**src/rtl/hazard_ctrl_unit.sv**
```systemverilog
// Pipeline hazard controller: load-use bubbles, redirect flushes and LSU wait stalls,
// plus forwarding flags, a sticky LSU-timeout flag and a saturating stall-cycle counter.
module hazard_ctrl_unit #(
  parameter logic [1:0] WB_SEL_LOAD  = 2'd1,
  parameter int         MAX_MEM_WAIT = 16,
  parameter int         CNT_W        = 16,
  localparam int        WAIT_W       = $clog2(MAX_MEM_WAIT + 1)
) (
  input  logic              i_clk,
  input  logic              i_reset_n,
  input  logic [31:0]       ID_i_inst,
  input  logic              ID_i_rs1_used,
  input  logic              ID_i_rs2_used,
  input  logic [31:0]       EX_i_inst,
  input  logic              EX_i_reg_wren,
  input  logic [1:0]        EX_i_wb_sel,
  input  logic              EX_i_pc_sel,
  input  logic [31:0]       MEM_i_inst,
  input  logic              MEM_i_reg_wren,
  input  logic              i_lsu_busy,
  output logic              o_pc_stall,
  output logic              o_ifid_stall,
  output logic              o_ifid_flush,
  output logic              o_idex_stall,
  output logic              o_idex_flush,
  output logic              o_exmem_stall,
  output logic              ID_o_rs1_hazard_on,
  output logic              ID_o_rs2_hazard_on,
  output logic              o_mem_timeout,
  output logic [CNT_W-1:0]  o_stall_cycles,
  output logic              o_dbg_state,
  output logic [WAIT_W-1:0] o_dbg_wait_cnt
);

  typedef enum logic {
    RUN      = 1'b0,
    MEM_WAIT = 1'b1
  } state_t;

  localparam logic [WAIT_W-1:0] WAIT_MAX    = WAIT_W'(MAX_MEM_WAIT);
  localparam logic [WAIT_W-1:0] WAIT_MAX_M1 = WAIT_W'(MAX_MEM_WAIT - 1);
  localparam logic [WAIT_W-1:0] WAIT_ONE    = WAIT_W'(1);
  localparam logic [CNT_W-1:0]  CNT_ONE     = CNT_W'(1);

  state_t            state;
  logic [WAIT_W-1:0] wait_cnt;

  logic [4:0] id_rs1;
  logic [4:0] id_rs2;
  logic [4:0] ex_rd;
  logic [4:0] mem_rd;

  logic rs1_ex;
  logic rs2_ex;
  logic rs1_mem;
  logic rs2_mem;
  logic load_use;

  assign id_rs1 = ID_i_inst[19:15];
  assign id_rs2 = ID_i_inst[24:20];
  assign ex_rd  = EX_i_inst[11:7];
  assign mem_rd = MEM_i_inst[11:7];

  // x0 is hard-wired zero, so a write to it never creates a dependency.
  assign rs1_ex  = ID_i_rs1_used & (id_rs1 != 5'd0) & EX_i_reg_wren  & (ex_rd  == id_rs1);
  assign rs2_ex  = ID_i_rs2_used & (id_rs2 != 5'd0) & EX_i_reg_wren  & (ex_rd  == id_rs2);
  assign rs1_mem = ID_i_rs1_used & (id_rs1 != 5'd0) & MEM_i_reg_wren & (mem_rd == id_rs1);
  assign rs2_mem = ID_i_rs2_used & (id_rs2 != 5'd0) & MEM_i_reg_wren & (mem_rd == id_rs2);

  assign load_use = (rs1_ex | rs2_ex) & (EX_i_wb_sel == WB_SEL_LOAD);

  // LSU wait outranks a redirect (the redirect is replayed once the LSU frees up);
  // a redirect outranks load-use because the dependent ID instruction is squashed anyway.
  always_comb begin
    o_pc_stall         = 1'b0;
    o_ifid_stall       = 1'b0;
    o_ifid_flush       = 1'b0;
    o_idex_stall       = 1'b0;
    o_idex_flush       = 1'b0;
    o_exmem_stall      = 1'b0;
    ID_o_rs1_hazard_on = 1'b0;
    ID_o_rs2_hazard_on = 1'b0;
    if (i_reset_n) begin
      ID_o_rs1_hazard_on = rs1_ex | rs1_mem;
      ID_o_rs2_hazard_on = rs2_ex | rs2_mem;
      if (i_lsu_busy) begin
        o_pc_stall    = 1'b1;
        o_ifid_stall  = 1'b1;
        o_idex_stall  = 1'b1;
        o_exmem_stall = 1'b1;
      end else if (EX_i_pc_sel) begin
        o_ifid_flush  = 1'b1;
        o_idex_flush  = 1'b1;
      end else if (load_use) begin
        o_pc_stall    = 1'b1;
        o_ifid_stall  = 1'b1;
        o_idex_flush  = 1'b1;
      end
    end
  end

  // LSU wait tracker: counts consecutive busy cycles and latches a sticky timeout.
  always_ff @(posedge i_clk or negedge i_reset_n) begin
    if (!i_reset_n) begin
      state         <= RUN;
      wait_cnt      <= '0;
      o_mem_timeout <= 1'b0;
    end else begin
      case (state)
        RUN: begin
          if (i_lsu_busy) begin
            state    <= MEM_WAIT;
            wait_cnt <= WAIT_ONE;
          end
        end
        MEM_WAIT: begin
          if (i_lsu_busy) begin
            if (wait_cnt != WAIT_MAX) begin
              wait_cnt <= wait_cnt + WAIT_ONE;
              if (wait_cnt == WAIT_MAX_M1) begin
                o_mem_timeout <= 1'b1;
              end
            end
          end else begin
            state    <= RUN;
            wait_cnt <= '0;
          end
        end
        default: begin
          state    <= RUN;
          wait_cnt <= '0;
        end
      endcase
    end
  end

  always_ff @(posedge i_clk or negedge i_reset_n) begin
    if (!i_reset_n) begin
      o_stall_cycles <= '0;
    end else if (o_pc_stall && (o_stall_cycles != {CNT_W{1'b1}})) begin
      o_stall_cycles <= o_stall_cycles + CNT_ONE;
    end
  end

  assign o_dbg_state    = state;
  assign o_dbg_wait_cnt = wait_cnt;

endmodule

```
**config.mk**
```make
export PLATFORM = asap7
export DESIGN_NAME = hazard_ctrl_unit
export DESIGN_NICKNAME = d
export VERILOG_FILES = /design/src/rtl/hazard_ctrl_unit.sv
export SDC_FILE = /design/constraint.sdc
export NUM_CORES = 1
export LEC_CHECK = 0
export BUFFER_PORTS_ARGS = -buffer_cell BUFx2_ASAP7_75t_R
export CORE_MARGIN = 1
export CORE_UTILIZATION = 38
export CORNER = WC
export CTS_CLUSTER_SIZE = 16
export DETAILED_ROUTE_END_ITERATION = 6
export GPL_ROUTABILITY_DRIVEN = 1
export HOLD_SLACK_MARGIN = 8.0
export MAX_ROUTING_LAYER = M5
export PLACE_DENSITY = 0.78
export SLEW_MARGIN = 10
export SYNTH_ARGS = -nofsm -noshare
export SYNTH_HDL_FRONTEND = slang
export SYNTH_SLANG_ARGS = --single-unit
```
**constraint.sdc**
```tcl
# times in ps, capacitances in fF
create_clock -name i_clk -period 490 [get_ports i_clk]
set_input_delay 73.5 -clock i_clk [delete_from_list [all_inputs] [get_ports i_clk]]
set_output_delay 73.5 -clock i_clk [all_outputs]
set_load 1 [all_outputs]
```
==> Word-level counts from Yosys, hierarchy flattened <==
Cells that the tools add are included.
{ "classes": {"n_shift": 0, "n_reduce_logical": 5, "n_addsub": 2, "magnitude_cmp": 0, "eq_ne": 10, "mux": 18, "div_mod_pow": 0, "mul": 0, "bitwise_logic": 15} }
{ "ops": {"columns": ["cell", "n"], "rows": [
  ["5-bit equality test", 4],
  ["16-bit by 1-bit adder with 16-bit output, second input constant", 1],
  ["16-bit != test, second input constant", 1],
  ["5-bit two-way mux", 3],
  ["1-bit two-way mux", 14],
  ["1-bit bitwise AND", 11],
  ["5-bit one-hot mux with 2 select lines", 1],
  ["5-bit nonzero test", 2],
  ["5-bit by 1-bit adder with 5-bit output, second input constant", 1],
  ["5-bit by 4-bit equality test with 1-bit output, second input constant", 1],
  ["5-bit != test, second input constant", 1],
  ["4-bit AND reduction", 1],
  ["3-bit by 2-bit != test with 1-bit output, second input constant", 1],
  ["1-bit OR", 3],
  ["2-bit by 1-bit equality test with 1-bit output, second input constant", 1],
  ["2-bit != test, second input constant", 1],
  ["2-bit AND reduction", 1],
  ["1-bit logical AND", 1],
  ["1-bit inverter", 1]
]} }
{ "word_totals": {"wordCells": 54, "in_bits": 106, "mem_count": 0, "mem_bits_rw": 0, "mem_bits_ro": 0, "reg_bits": 23, "latchBits": 0} }

==> Depth between registers and ports, before layout <==
Gate-level depths: netlist of run 1.
{ "logic_depth": {"word_depth": 11, "ltp_mapped": 8, "depth_no_buf": 7} }

==> Worst setup path after synthesis of run 1 <==
OpenSTA, ideal clock, no wires.
{ "synth_timing": {"path_kind": "reg2reg", "from": "reg o_stall_cycles[2]", "to": "reg o_stall_cycles[3]", "required_ps": 452.6, "arrival_ps": 497.2, "setup_slack_ps": -44.6, "path_buffers": 0, "synth_period_minus_slack_ps": 534.6, "path_stages_with_launch": 8, "setup_ps": 37.4, "cell_sequence": "DFFASRHQNx1 OR4x2 OR4x1 OR3x1 OR5x1 OAI21x1 OR4x2 XNOR2x1"} }
{ "synth_between": {"elab_chain_len": 2, "elab_cells_between_ends": 3, "cone_classes": "add/sub (1); eq/ne (1); reduce/logical (1)"} }
{ "synth_lines": {"columns": ["item", "line_no", "source"], "rows": [
  ["start, declared", "30", "output logic [CNT_W-1:0] o_stall_cycles,"],
  ["start signal, assigned", "141", "o_stall_cycles <= o_stall_cycles + CNT_ONE;"],
  ["branches (longest 2 deep; another with 16-bit by 1-bit adder with 16-bit output)", null, null]
]} }
Parallel ways; which one is timed is not known.
A chain may end at the register's enable or synchronous reset.

==> Worst setup path after layout of run 1 <==
{ "layout_timing": {"from": "reg o_stall_cycles[2]", "to": "reg o_stall_cycles[13]"} }
Same word-level chain as after synthesis.

==> results of run 1 <==
## layout by cell type, fill, tap and decap left out, types with 3 or more instances in the layout
cell / count
OA211x2_ASAP7_75t_R: 3
AND3x2_ASAP7_75t_R: 4
OA21x2_ASAP7_75t_R: 11
AND5x1_ASAP7_75t_R: 4
DFFASRHQNx1_ASAP7_75t_R: 23
OR4x2_ASAP7_75t_R: 3
NOR2x1_ASAP7_75t_R: 7
TIEHIx1_ASAP7_75t_R: 23
BUFx2_ASAP7_75t_R: 86
AND4x1_ASAP7_75t_R: 6
INVx1_ASAP7_75t_R: 30
OR3x1_ASAP7_75t_R: 3
AO21x1_ASAP7_75t_R: 7
OR5x1_ASAP7_75t_R: 4
XNOR2x1_ASAP7_75t_R: 7
XNOR2x2_ASAP7_75t_R: 23
AND3x1_ASAP7_75t_R: 5
AND2x2_ASAP7_75t_R: 3
## synth_stat cells
cell / n
AND2x2_ASAP7_75t_R: 3
AND2x4_ASAP7_75t_R: 1
AND3x1_ASAP7_75t_R: 5
AND3x2_ASAP7_75t_R: 4
AND4x1_ASAP7_75t_R: 6
AND4x2_ASAP7_75t_R: 2
AND5x1_ASAP7_75t_R: 4
AO21x1_ASAP7_75t_R: 7
AO22x1_ASAP7_75t_R: 1
AO32x1_ASAP7_75t_R: 2
BUFx2_ASAP7_75t_R: 6
DFFASRHQNx1_ASAP7_75t_R: 23
INVx1_ASAP7_75t_R: 30
INVx2_ASAP7_75t_R: 1
NAND2x1_ASAP7_75t_R: 1
NOR2x1_ASAP7_75t_R: 7
OA211x2_ASAP7_75t_R: 3
OA21x2_ASAP7_75t_R: 11
OAI21x1_ASAP7_75t_R: 1
OR2x2_ASAP7_75t_R: 2
OR3x1_ASAP7_75t_R: 3
OR4x1_ASAP7_75t_R: 2
OR4x2_ASAP7_75t_R: 3
OR5x1_ASAP7_75t_R: 4
TIEHIx1_ASAP7_75t_R: 1
XNOR2x1_ASAP7_75t_R: 7
XNOR2x2_ASAP7_75t_R: 23
## per-layer routing
layer / up-vias / GRT usage, % / wire [um]
M7: - / - / 0
M6: 0 / - / 0
M5: 0 / 2.287 / 17
M4: 23 / 2.151 / 45
M3: 109 / 12.65 / 229
M2: 929 / 13.68 / 183
M1: 716 / - / -
## critical path, cell delays in order, from the launching register on
cell                     delay [ps]
DFFASRHQNx1_ASAP7_75t_R         107
OR4x2_ASAP7_75t_R                76
OR4x1_ASAP7_75t_R                58
OR3x1_ASAP7_75t_R                55
OR5x1_ASAP7_75t_R                75
OA21x2_ASAP7_75t_R               51
AND3x2_ASAP7_75t_R               42
XNOR2x1_ASAP7_75t_R              18
## state kept, by name, summed over array words and instances (netlist names)
name            count
o_dbg_wait_cnt      5
o_dbg_state         1
o_stall_cycles     16
o_mem_timeout       1
## stage by stage
step | power (mW) | instances
CTS | 0.1643 | 322
floorplan | 0.1134 | 185
global placement | 0.1442 | 316
finish | 0.1635 | 322
detailed placement | 0.1457 | 316
global route | 0.1699 | 322
## power by group
part / internal [mW] / total (mW) / leakage (nW) / switching, mW
Combinational: 0.0436 / 0.0786 / 267 / 0.0347
Clock: 0.00649 / 0.0192 / 3.77 / 0.0127
Sequential: 0.0555 / 0.0657 / 56.7 / 0.0101
Total: 0.106 / 0.163 / 328 / 0.0575
## logic make-up (layout without fill, tap and decap cells)
logic type	after synthesis	after routing	synth area share, %
and+or+nand+nor	47	47	20.74
AOI/OAI and AO/OA	25	25	11.27
buffers and inverters	37	118	7.939
other	1	23	0.1921
DFF	23	23	38.28
xor gates and xnor gates	30	30	21.57
## worst max-delay path by stage
stage,endpoint,slack [ps],depth (start not counted)
after floorplan,o_stall_cycles[14]$_DFFE_PN0P_,-28,7
after global placement,o_stall_cycles[10]$_DFFE_PN0P_,-12,7
after detailed placement,o_stall_cycles[10]$_DFFE_PN0P_,-14,7
after CTS,o_stall_cycles[13]$_DFFE_PN0P_,-24,7
after global routing,o_stall_cycles[13]$_DFFE_PN0P_,-34,7
final,o_stall_cycles[13]$_DFFE_PN0P_,-24,7
## cell type report
| type | instances | area, um^2 | area share (%) |
|---|---|---|---|
| Multi-Input combinational cell | 102 | 12.20 | 39.00 |
| Tap cell | 56 | 1.633 | 5.219 |
| Timing Repair Buffer | 83 | 6.065 | 19.38 |
| Sequential cell | 23 | 8.719 | 27.87 |
| Inverter | 31 | 1.371 | 4.380 |
| Clock buffer | 4 | 0.2916 | 0.9320 |
| Tie cell | 23 | 1.006 | 3.215 |
## timing repair
item,4_1_cts,5_1_grt
hold buffers,2,0
resized for setup,1,0
endpoints found under the setup margin,15,15
endpoints found under the hold margin,5,0
pin swaps,4,0
==> results.yml, run 1 <==
worst_setup_path:
  worstSetupEndpointType: "flop"
  timing.rr.end: "o_stall_cycles[13]$_DFFE_PN0P_"
  required_ps: 530
  largest_fanout_on_the_critical_path: 8
  worstSetupStartpoint: "o_stall_cycles[2]$_DFFE_PN0P_"
  worstReg2RegStart: "o_stall_cycles[2]$_DFFE_PN0P_"
  cp-start-kind: "flop"
  worst-r2r-cell-count: 7
  worst_path_class_setup: "flop to flop"
  worst_ep_arrival_time_ps: 554
  reg2reg_slack_ps: -24
final_layout:
  fillCellCount: 334
  design.final.nets: 373
  final_core_utilization_pct: 53.97
  final_layout_size_suffix_gt1_share_pct: 52.63
  antenna_diode_count: 0
  finalInstanceArea_um2: 31.29
  layout-area-overhead-vs-synth_pct: 37.39
routing:
  drt_first_iter_violations: 24
  route.antenna.remaining_nets: 0
  via_per_inst: 5.519
  avgRoutedWirePerCell_um: 1.475
  totalWireLength_um: 475
  drc: 0
  first_pass_iters: 2
  via_count: 1777
yosys:
  synth_top_area_share_pct: 38.28
  ys_top_cells_by_area: "DFFASRHQNx1_ASAP7_75t_R, XNOR2x2_ASAP7_75t_R, INVx1_ASAP7_75t_R"
  netlist_area_um2: 22.77
  postSynthRegisterBits: 23
  synth_area_leader_cell: "DFFASRHQNx1_ASAP7_75t_R"
  postSynthAreaPerCell_um2: 0.1397
  count_of_different_cell_masters_after_synthesis: 27
  synthCells: 163
  synth.yosys.seq_area_share_pct: 38.28
  synthesis.yosys.warnings: 1
die:
  start_util_pct: 39.29
  ios: 137
  fp.dieW_um: 9.741
  die-height_um: 9.741
  coreArea_um2: 57.97
  number_of_placement_rows: 28
  die-area_um2: 94.89
sta:
  min_period_over_period_pct: 104.8
  period_minus_slack_ps: 513.7
  hold-worst-slack_ps: 13.30
  number_of_failing_setup_endpoints_in_the_final_timing_report: 15
  rsz_0062_raised_after_global_routing: "true"
  relative_max_transition_margin_pct: 60.97
  maxClockFrequency_ghz: 1.947
  max_slew_violation_total_from_the_final_report: 0
  final_critical_path_setup_slack_ps: -23.71
  setup-tns-final_ps: -186.9
  slew_worst_pin_ps: 124.9
  finalHoldViolCount: 0
  timing.clock.skew_ps: 6.918
clocking:
  clkSinkCount: 23
  cts_htree_levels: 1
  cts_tree: "done"
  postCtsSetupBuffers: 0
  cts-root-to-sink-buffers: 2
  cts_root_buf: "BUFx2_ASAP7_75t_R"
  worst_skew_pair.late_latency_ps: 71
  clkTransAtPathRegs_ps: 60
  numCtsBuffers: 3
grt:
  grt_start_max_net_pins: 20
  grt_use_total_pct: 8.222
  vias_in_the_first_global_route: 1797
  aggregate_global_routing_overflow: 0
  grt_first_pass_wirelength_um: 785
pwr:
  power-per-cell-area_mw_per_mm2: 5225
  total_leakage_power_nw: 327.6
  vdd.ir_drop.worst_mv: 1.138
status:
  run_status: "finished with violations"
  failed_checks: "setup timing"
placed_design:
  place.detailed.hpwl_um: 418
  port_buffers: 60
  post-place-ws_ps: -14.02
  detailed_place.area_um2: 30.84
  finalWeightedCongestion: 0.6213
hold_path:
  min-delay-path-class: "primary input to async pin"
job:
  drv_cap: 0
No activity file was read; power rests on OpenSTA's default activity.
==> inputs of run 2 (changes only) <==
CORE_UTILIZATION = 45   (was 38)
PLACE_DENSITY = 0.87   (was 0.78)
SLEW_MARGIN = not set   (was 10)
clock period = 595 ps   (was 490 ps; I/O delays follow)
==> run 2 against run 1 <==
The run now ends clean. Clock power grew 4%. Flip-flop and latch count is the same. Sequential power fell by 17%. Worst setup slack improved by 67 ps. Highest routed layer unchanged. Routed wire length shrank 7.6%. First-iteration DRC count is 17% higher. Via count is 0.62% lower. Worst hold slack improved by 8.4 ps. Cell count shrank 6.8%. Non-clock buffer count is 18 lower. Design area down 4.2%. Power is 18% lower.
==> results.yml, run 2 (synthesis results as in run 1) <==
die:
  coreArea_um2: 49.66
  ios: 137
  die-height_um: 9.113
  number_of_placement_rows: 26
  die-area_um2: 83.05
  start_util_pct: 45.86
  fp.dieW_um: 9.113
worst_setup_path:
  critical_path.slowest_cell: "DFFASRHQNx1_ASAP7_75t_R"
  cpMostUsedCell: "OR5x1_ASAP7_75t_R"
  worst_ep_arrival_time_ps: 596
  reg2reg_slack_ps: 43
  timing.rr.end: "o_stall_cycles[14]$_DFFE_PN0P_"
  worst_path_dominant_cell_family: "simple AND/OR/NAND/NOR gates"
  critical_path.n_buffers_inverters: 0
  cp-start-kind: "flop"
  largest_fanout_on_the_critical_path: 8
  worstReg2RegStart: "o_stall_cycles[3]$_DFFE_PN0P_"
  worstSetupEndpointType: "flop"
  worst_path_class_setup: "flop to flop"
  critical_path.max_stage_delay_ps: 107
  worst-r2r-cell-count: 7
  crit_path_cell_trace: "OR4x2 -> OR4x1 -> OR3x1 -> OR5x1 -> OAI21x1 -> OR5x1 -> OA21x2"
  required_ps: 639
sta:
  max_slew_violation_total_from_the_final_report: 0
  finalHoldViolCount: 0
  maxClockFrequency_ghz: 1.812
  relative_max_transition_margin_pct: 56.41
  timing.clock.skew_ps: 8.337
  slew_worst_pin_ps: 139.5
  min_period_over_period_pct: 92.78
  period_minus_slack_ps: 552.0
  final_critical_path_setup_slack_ps: 42.99
  rsz_0062_raised_after_global_routing: "false"
  setup-tns-final_ps: 0
  number_of_failing_setup_endpoints_in_the_final_timing_report: 0
clocking:
  clkSinkCount: 23
  cts.repair.resized: 0
  cts_root_buf: "BUFx2_ASAP7_75t_R"
  worst_skew_pair.late_latency_ps: 71
  postCtsSetupBuffers: 0
  cts-root-to-sink-buffers: 2
  numCtsBuffers: 3
  cts_htree_levels: 1
  cts_tree: "done"
  ctsHoldBuffers: 1
  clkTransAtPathRegs_ps: 61
placed_design:
  placedCellCount: 295
  place.detailed.hpwl_um: 384.9
  port_buffers: 60
  post-place-ws_ps: 53.16
  finalWeightedCongestion: 0.6033
final_layout:
  fillCellCount: 266
  final_layout_size_suffix_gt1_share_pct: 49.19
  stdcell_count: 300
  antenna_diode_count: 0
  flip_flop_count_of_the_largest_register_after_layout: 16
  design.final.nets: 355
  multi_input_comb_area_um2: 12.20
  final_common_cell: "BUFx2_ASAP7_75t_R"
  final_core_utilization_pct: 60.36
  regArea_um2: 8.719
  largest-register: "o_stall_cycles"
  layout-area-overhead-vs-synth_pct: 31.63
  layout_common_cells: "BUFx2_ASAP7_75t_R, INVx1_ASAP7_75t_R, XNOR2x2_ASAP7_75t_R, DFFASRHQNx1_ASAP7_75t_R, TIEHIx1_ASAP7_75t_R"
job:
  drv_cap: 0
status:
  run_status: "finished clean"
routing:
  first_pass_iters: 3
  via_per_inst: 5.887
  via_count: 1766
  route.antenna.remaining_nets: 0
  avgRoutedWirePerCell_um: 1.463
  totalWireLength_um: 439
  m2Wirelength_um: 174
  drt_first_iter_violations: 28
  drc: 0
  dr_wl_m3_um: 194
  m4_length_um: 58
grt:
  grt_use_total_pct: 9.150
  grt_first_pass_wirelength_um: 740
  grt_start_max_net_pins: 21
  aggregate_global_routing_overflow: 0
  vias_in_the_first_global_route: 1702
hold_path:
  hold_path_startpoint: "i_lsu_busy"
  worst_hold_path.num_cells: 1
  hold_end: "o_dbg_state$_DFF_PN0_"
  min-delay-path-class: "primary input to flop"
pwr:
  vdd.ir_drop.worst_mv: 1.359
  total_leakage_power_nw: 309.4
  power-per-cell-area_mw_per_mm2: 4476
  report.power.total_uw: 134.2
[run 2: cell types whose count changed in the layout (fill, tap and decap cells not counted)]
cell	before	now
BUFx10_ASAP7_75t_R	0	1
BUFx2_ASAP7_75t_R	86	68
BUFx3_ASAP7_75t_R	1	0
[run 2: how the worst max path moves through the flow]
stage | cells after the start | end | startpoint
2_1_floorplan | 7 | o_stall_cycles[3]$_DFFE_PN0P_ | o_stall_cycles[2]$_DFFE_PN0P_
3_3_place_gp | 7 | o_stall_cycles[14]$_DFFE_PN0P_ | o_stall_cycles[3]$_DFFE_PN0P_
3_5_place_dp | 7 | o_stall_cycles[14]$_DFFE_PN0P_ | o_stall_cycles[3]$_DFFE_PN0P_
4_1_cts | 7 | o_stall_cycles[14]$_DFFE_PN0P_ | o_stall_cycles[3]$_DFFE_PN0P_
5_1_grt | 7 | o_stall_cycles[14]$_DFFE_PN0P_ | o_stall_cycles[3]$_DFFE_PN0P_
6_report | 7 | o_stall_cycles[14]$_DFFE_PN0P_ | o_stall_cycles[3]$_DFFE_PN0P_
[run 2: through the flow]
| step | hold slack, ps | area [um^2] |
|---|---|---|
| 2_1_floorplan | 61.00 | 23.74 |
| 3_3_place_gp | 89.85 | 29.48 |
| 3_5_place_dp | 91.94 | 29.48 |
| 4_1_cts | 19.30 | 29.98 |
| 5_1_grt | 15.13 | 29.98 |
| 6_report | 21.70 | 29.98 |
[run 2: where the power goes]
group          internal (mW)  leakage [nW]  switching, mW
registers             0.0457          56.7        0.00901
clock network        0.00960          7.07         0.0104
logic                 0.0328           246         0.0263
total                 0.0882           309         0.0457
[run 2: final cells by class]
class | count | share of cell area, %
Sequential cell | 23 | 29.09
Tap cell | 52 | 5.058
Timing Repair Buffer | 65 | 15.81
Inverter | 31 | 4.572
Clock buffer | 4 | 1.411
Multi-Input combinational cell | 102 | 40.71
Tie cell | 23 | 3.356
[run 2: layer usage]
metal  global-route usage, %  share of wire (%)  vias to the layer above
M5                     1.289                2.5                        0
M4                     3.751                 13                       16
M6                         -                  0                        0
M1                         -                  -                      680
M3                     12.98                 44                      131
M2                     16.46                 40                      939
M7                         -                  0                        -
==> inputs of run 3 (changes only) <==
--- a/config.mk
+++ b/config.mk
@@ -12,5 +12,5 @@
 export CTS_CLUSTER_SIZE = 16
 export DETAILED_ROUTE_END_ITERATION = 6
-export GPL_ROUTABILITY_DRIVEN = 1
+export GPL_ROUTABILITY_DRIVEN = 0
 export HOLD_SLACK_MARGIN = 8.0
 export MAX_ROUTING_LAYER = M5
==> constraint.sdc (replaced) <==
# times in ps, capacitances in fF
create_clock -name i_clk -period 595 [get_ports i_clk]
set_input_delay 59.5 -clock i_clk [delete_from_list [all_inputs] [get_ports i_clk]]
set_output_delay 59.5 -clock i_clk [all_outputs]
set_load 1 [all_outputs]
==> run 3 against run 2 <==
Combinational power hardly changed. Worst hold slack worse by 3.7 ps. Core utilization is 0.29 points higher. Sequential share of layout area is 0.14 points lower. Routed wire length is 1.6% higher. Power is 0.26% higher. Worst setup slack worse by 0.17 ps. Cell count is 0.67% higher. Design area is 0.49% higher. Sequential power hardly changed. First-iteration DRC count is 54% higher. Largest power group unchanged. Highest routed layer unchanged.
==> results.yml, run 3 (synthesis results as in run 1) <==
clocking:
  numCtsBuffers: 3
  cts_root_buf: "BUFx2_ASAP7_75t_R"
  ctsHoldBuffers: 3
  worst_skew_pair.late_latency_ps: 72
  clkTransAtPathRegs_ps: 63
  cts_tree: "done"
  postCtsSetupBuffers: 0
  cts-root-to-sink-buffers: 2
  cts.repair.resized: 0
  clkSinkCount: 23
  cts_htree_levels: 1
pwr:
  sw_frac_of_total_pct: 34.14
  power.combinational.fraction_pct: 44.3
  clkPwrFrac_pct: 15.0
  pwr-share-seq_pct: 40.7
  internal_power_uw: 88.30
  total_leakage_power_nw: 311.3
  power-per-cell-area_mw_per_mm2: 4466
  switching_component_of_the_power_uw: 45.93
  vdd.ir_drop.worst_mv: 1.361
job:
  drv_cap: 0
sta:
  min_period_over_period_pct: 92.80
  number_of_failing_setup_endpoints_in_the_final_timing_report: 0
  period_minus_slack_ps: 552.2
  finalHoldViolCount: 0
  relative_max_transition_margin_pct: 56.72
  timing.clock.skew_ps: 9.078
  slew_worst_pin_ps: 138.5
  max_slew_violation_total_from_the_final_report: 0
  setup-tns-final_ps: 0
  maxClockFrequency_ghz: 1.811
  hold-worst-slack_ps: 18.00
  rsz_0062_raised_after_global_routing: "false"
final_layout:
  fillCellCount: 268
  multi_input_comb_area_um2: 12.20
  layout_common_cells: "BUFx2_ASAP7_75t_R, INVx1_ASAP7_75t_R, XNOR2x2_ASAP7_75t_R, DFFASRHQNx1_ASAP7_75t_R, TIEHIx1_ASAP7_75t_R"
  final_common_cell: "BUFx2_ASAP7_75t_R"
  largest-register: "o_stall_cycles"
  final_layout_size_suffix_gt1_share_pct: 49.60
  antenna_diode_count: 0
  design.final.nets: 357
  layout-area-overhead-vs-synth_pct: 32.27
  flip_flop_count_of_the_largest_register_after_layout: 16
  regArea_um2: 8.719
routing:
  dr_wl_m3_um: 201
  first_pass_iters: 4
  drt_first_iter_violations: 43
  avgRoutedWirePerCell_um: 1.477
  m4_length_um: 59
  drc: 0
  via_per_inst: 5.825
  via_count: 1759
  route.top_layer_used: "M5"
  route.antenna.remaining_nets: 0
  m2Wirelength_um: 174
  totalWireLength_um: 446
worst_setup_path:
  largest_fanout_on_the_critical_path: 8
  worst_path_class_setup: "flop to flop"
  worstSetupEndpointType: "flop"
  cp-start-kind: "flop"
  worst_ep_arrival_time_ps: 596
  required_ps: 639
grt:
  grt_start_max_net_pins: 21
  aggregate_global_routing_overflow: 0
  grt_use_total_pct: 9.292
  vias_in_the_first_global_route: 1698
  grt_first_pass_wirelength_um: 748
die:
  die-area_um2: 83.05
  number_of_placement_rows: 26
  die-height_um: 9.113
  start_util_pct: 45.86
  fp.dieW_um: 9.113
  ios: 137
  coreArea_um2: 49.66
status:
  run_status: "finished clean"
hold_path:
  min-delay-path-class: "primary input to flop"
placed_design:
  port_buffers: 60
  place.detailed.hpwl_um: 384.9
-- run 3: cell count changes in the layout (fill, tap and decap cells not counted) --
| cell | before | now |
|---|---|---|
| BUFx2_ASAP7_75t_R | 68 | 70 |
-- run 3: final cells by class --
cell class              instances  area share [%]
clock buffers                   4           1.404
inverters                      31           4.550
multi-input cells             102           40.51
flip-flops and latches         23           28.94
well taps                      52           5.034
tie cells                      23           3.340
repair buffers                 67           16.21
-- run 3: metal layers --
metal | up-vias | GRT usage (%)
M3 | 121 | 13.21
M4 | 18 | 3.854
M7 | - | -
M1 | 684 | -
M5 | 0 | 1.289
M2 | 936 | 16.65
M6 | 0 | -
-- run 3: final timing paths --
check	start	endpoint	slack [ps]	cells past startpoint
setup / recovery	o_stall_cycles[3]$_DFFE_PN0P_	o_stall_cycles[14]$_DFFE_PN0P_	43	7
hold / removal	i_lsu_busy	o_dbg_state$_DFF_PN0_	18	2
setup reg to reg	o_stall_cycles[3]$_DFFE_PN0P_	o_stall_cycles[14]$_DFFE_PN0P_	43	7
hold reg to reg	o_stall_cycles[8]$_DFFE_PN0P_	o_stall_cycles[8]$_DFFE_PN0P_	90	1
max in group asynchronous	i_reset_n	o_stall_cycles[14]$_DFFE_PN0P_	482	3
min in group asynchronous	i_reset_n	o_dbg_wait_cnt[0]$_DFFE_PN0P_	33	3
-- run 3: metrics by stage --
stage	instances	util (%)	cell area (um^2)	setup slack (ps)	power (mW)
after floorplan	185	-	23.74	60.42	0.09339
after global placement	295	59.37	29.48	59.55	0.1144
after detailed placement	295	59.37	29.48	53.16	0.1157
after CTS	302	60.66	30.12	40.77	0.1356
after global routing	302	60.66	30.12	22.63	0.1406
final	302	60.66	30.12	42.82	0.1345
-- run 3: power by group through the flow --
stage	logic [mW]	clock network [mW]	registers (mW)
6_report	0.0596	0.0202	0.0548
4_1_cts	0.0601	0.0206	0.0549
3_3_place_gp	0.0588	0	0.0556
3_5_place_dp	0.0597	0	0.0559
2_1_floorplan	0.0371	0	0.0563
5_1_grt	0.0631	0.0217	0.0558
-- run 3: worst max-delay path, cell delays in order, from the launching register on --
cell and delay (ps):
DFFASRHQNx1_ASAP7_75t_R 107, OR4x2_ASAP7_75t_R 83, OR4x1_ASAP7_75t_R 71, OR3x1_ASAP7_75t_R 57, OR5x1_ASAP7_75t_R 86, OAI21x1_ASAP7_75t_R 36, OR5x1_ASAP7_75t_R 52, OA21x2_ASAP7_75t_R 32
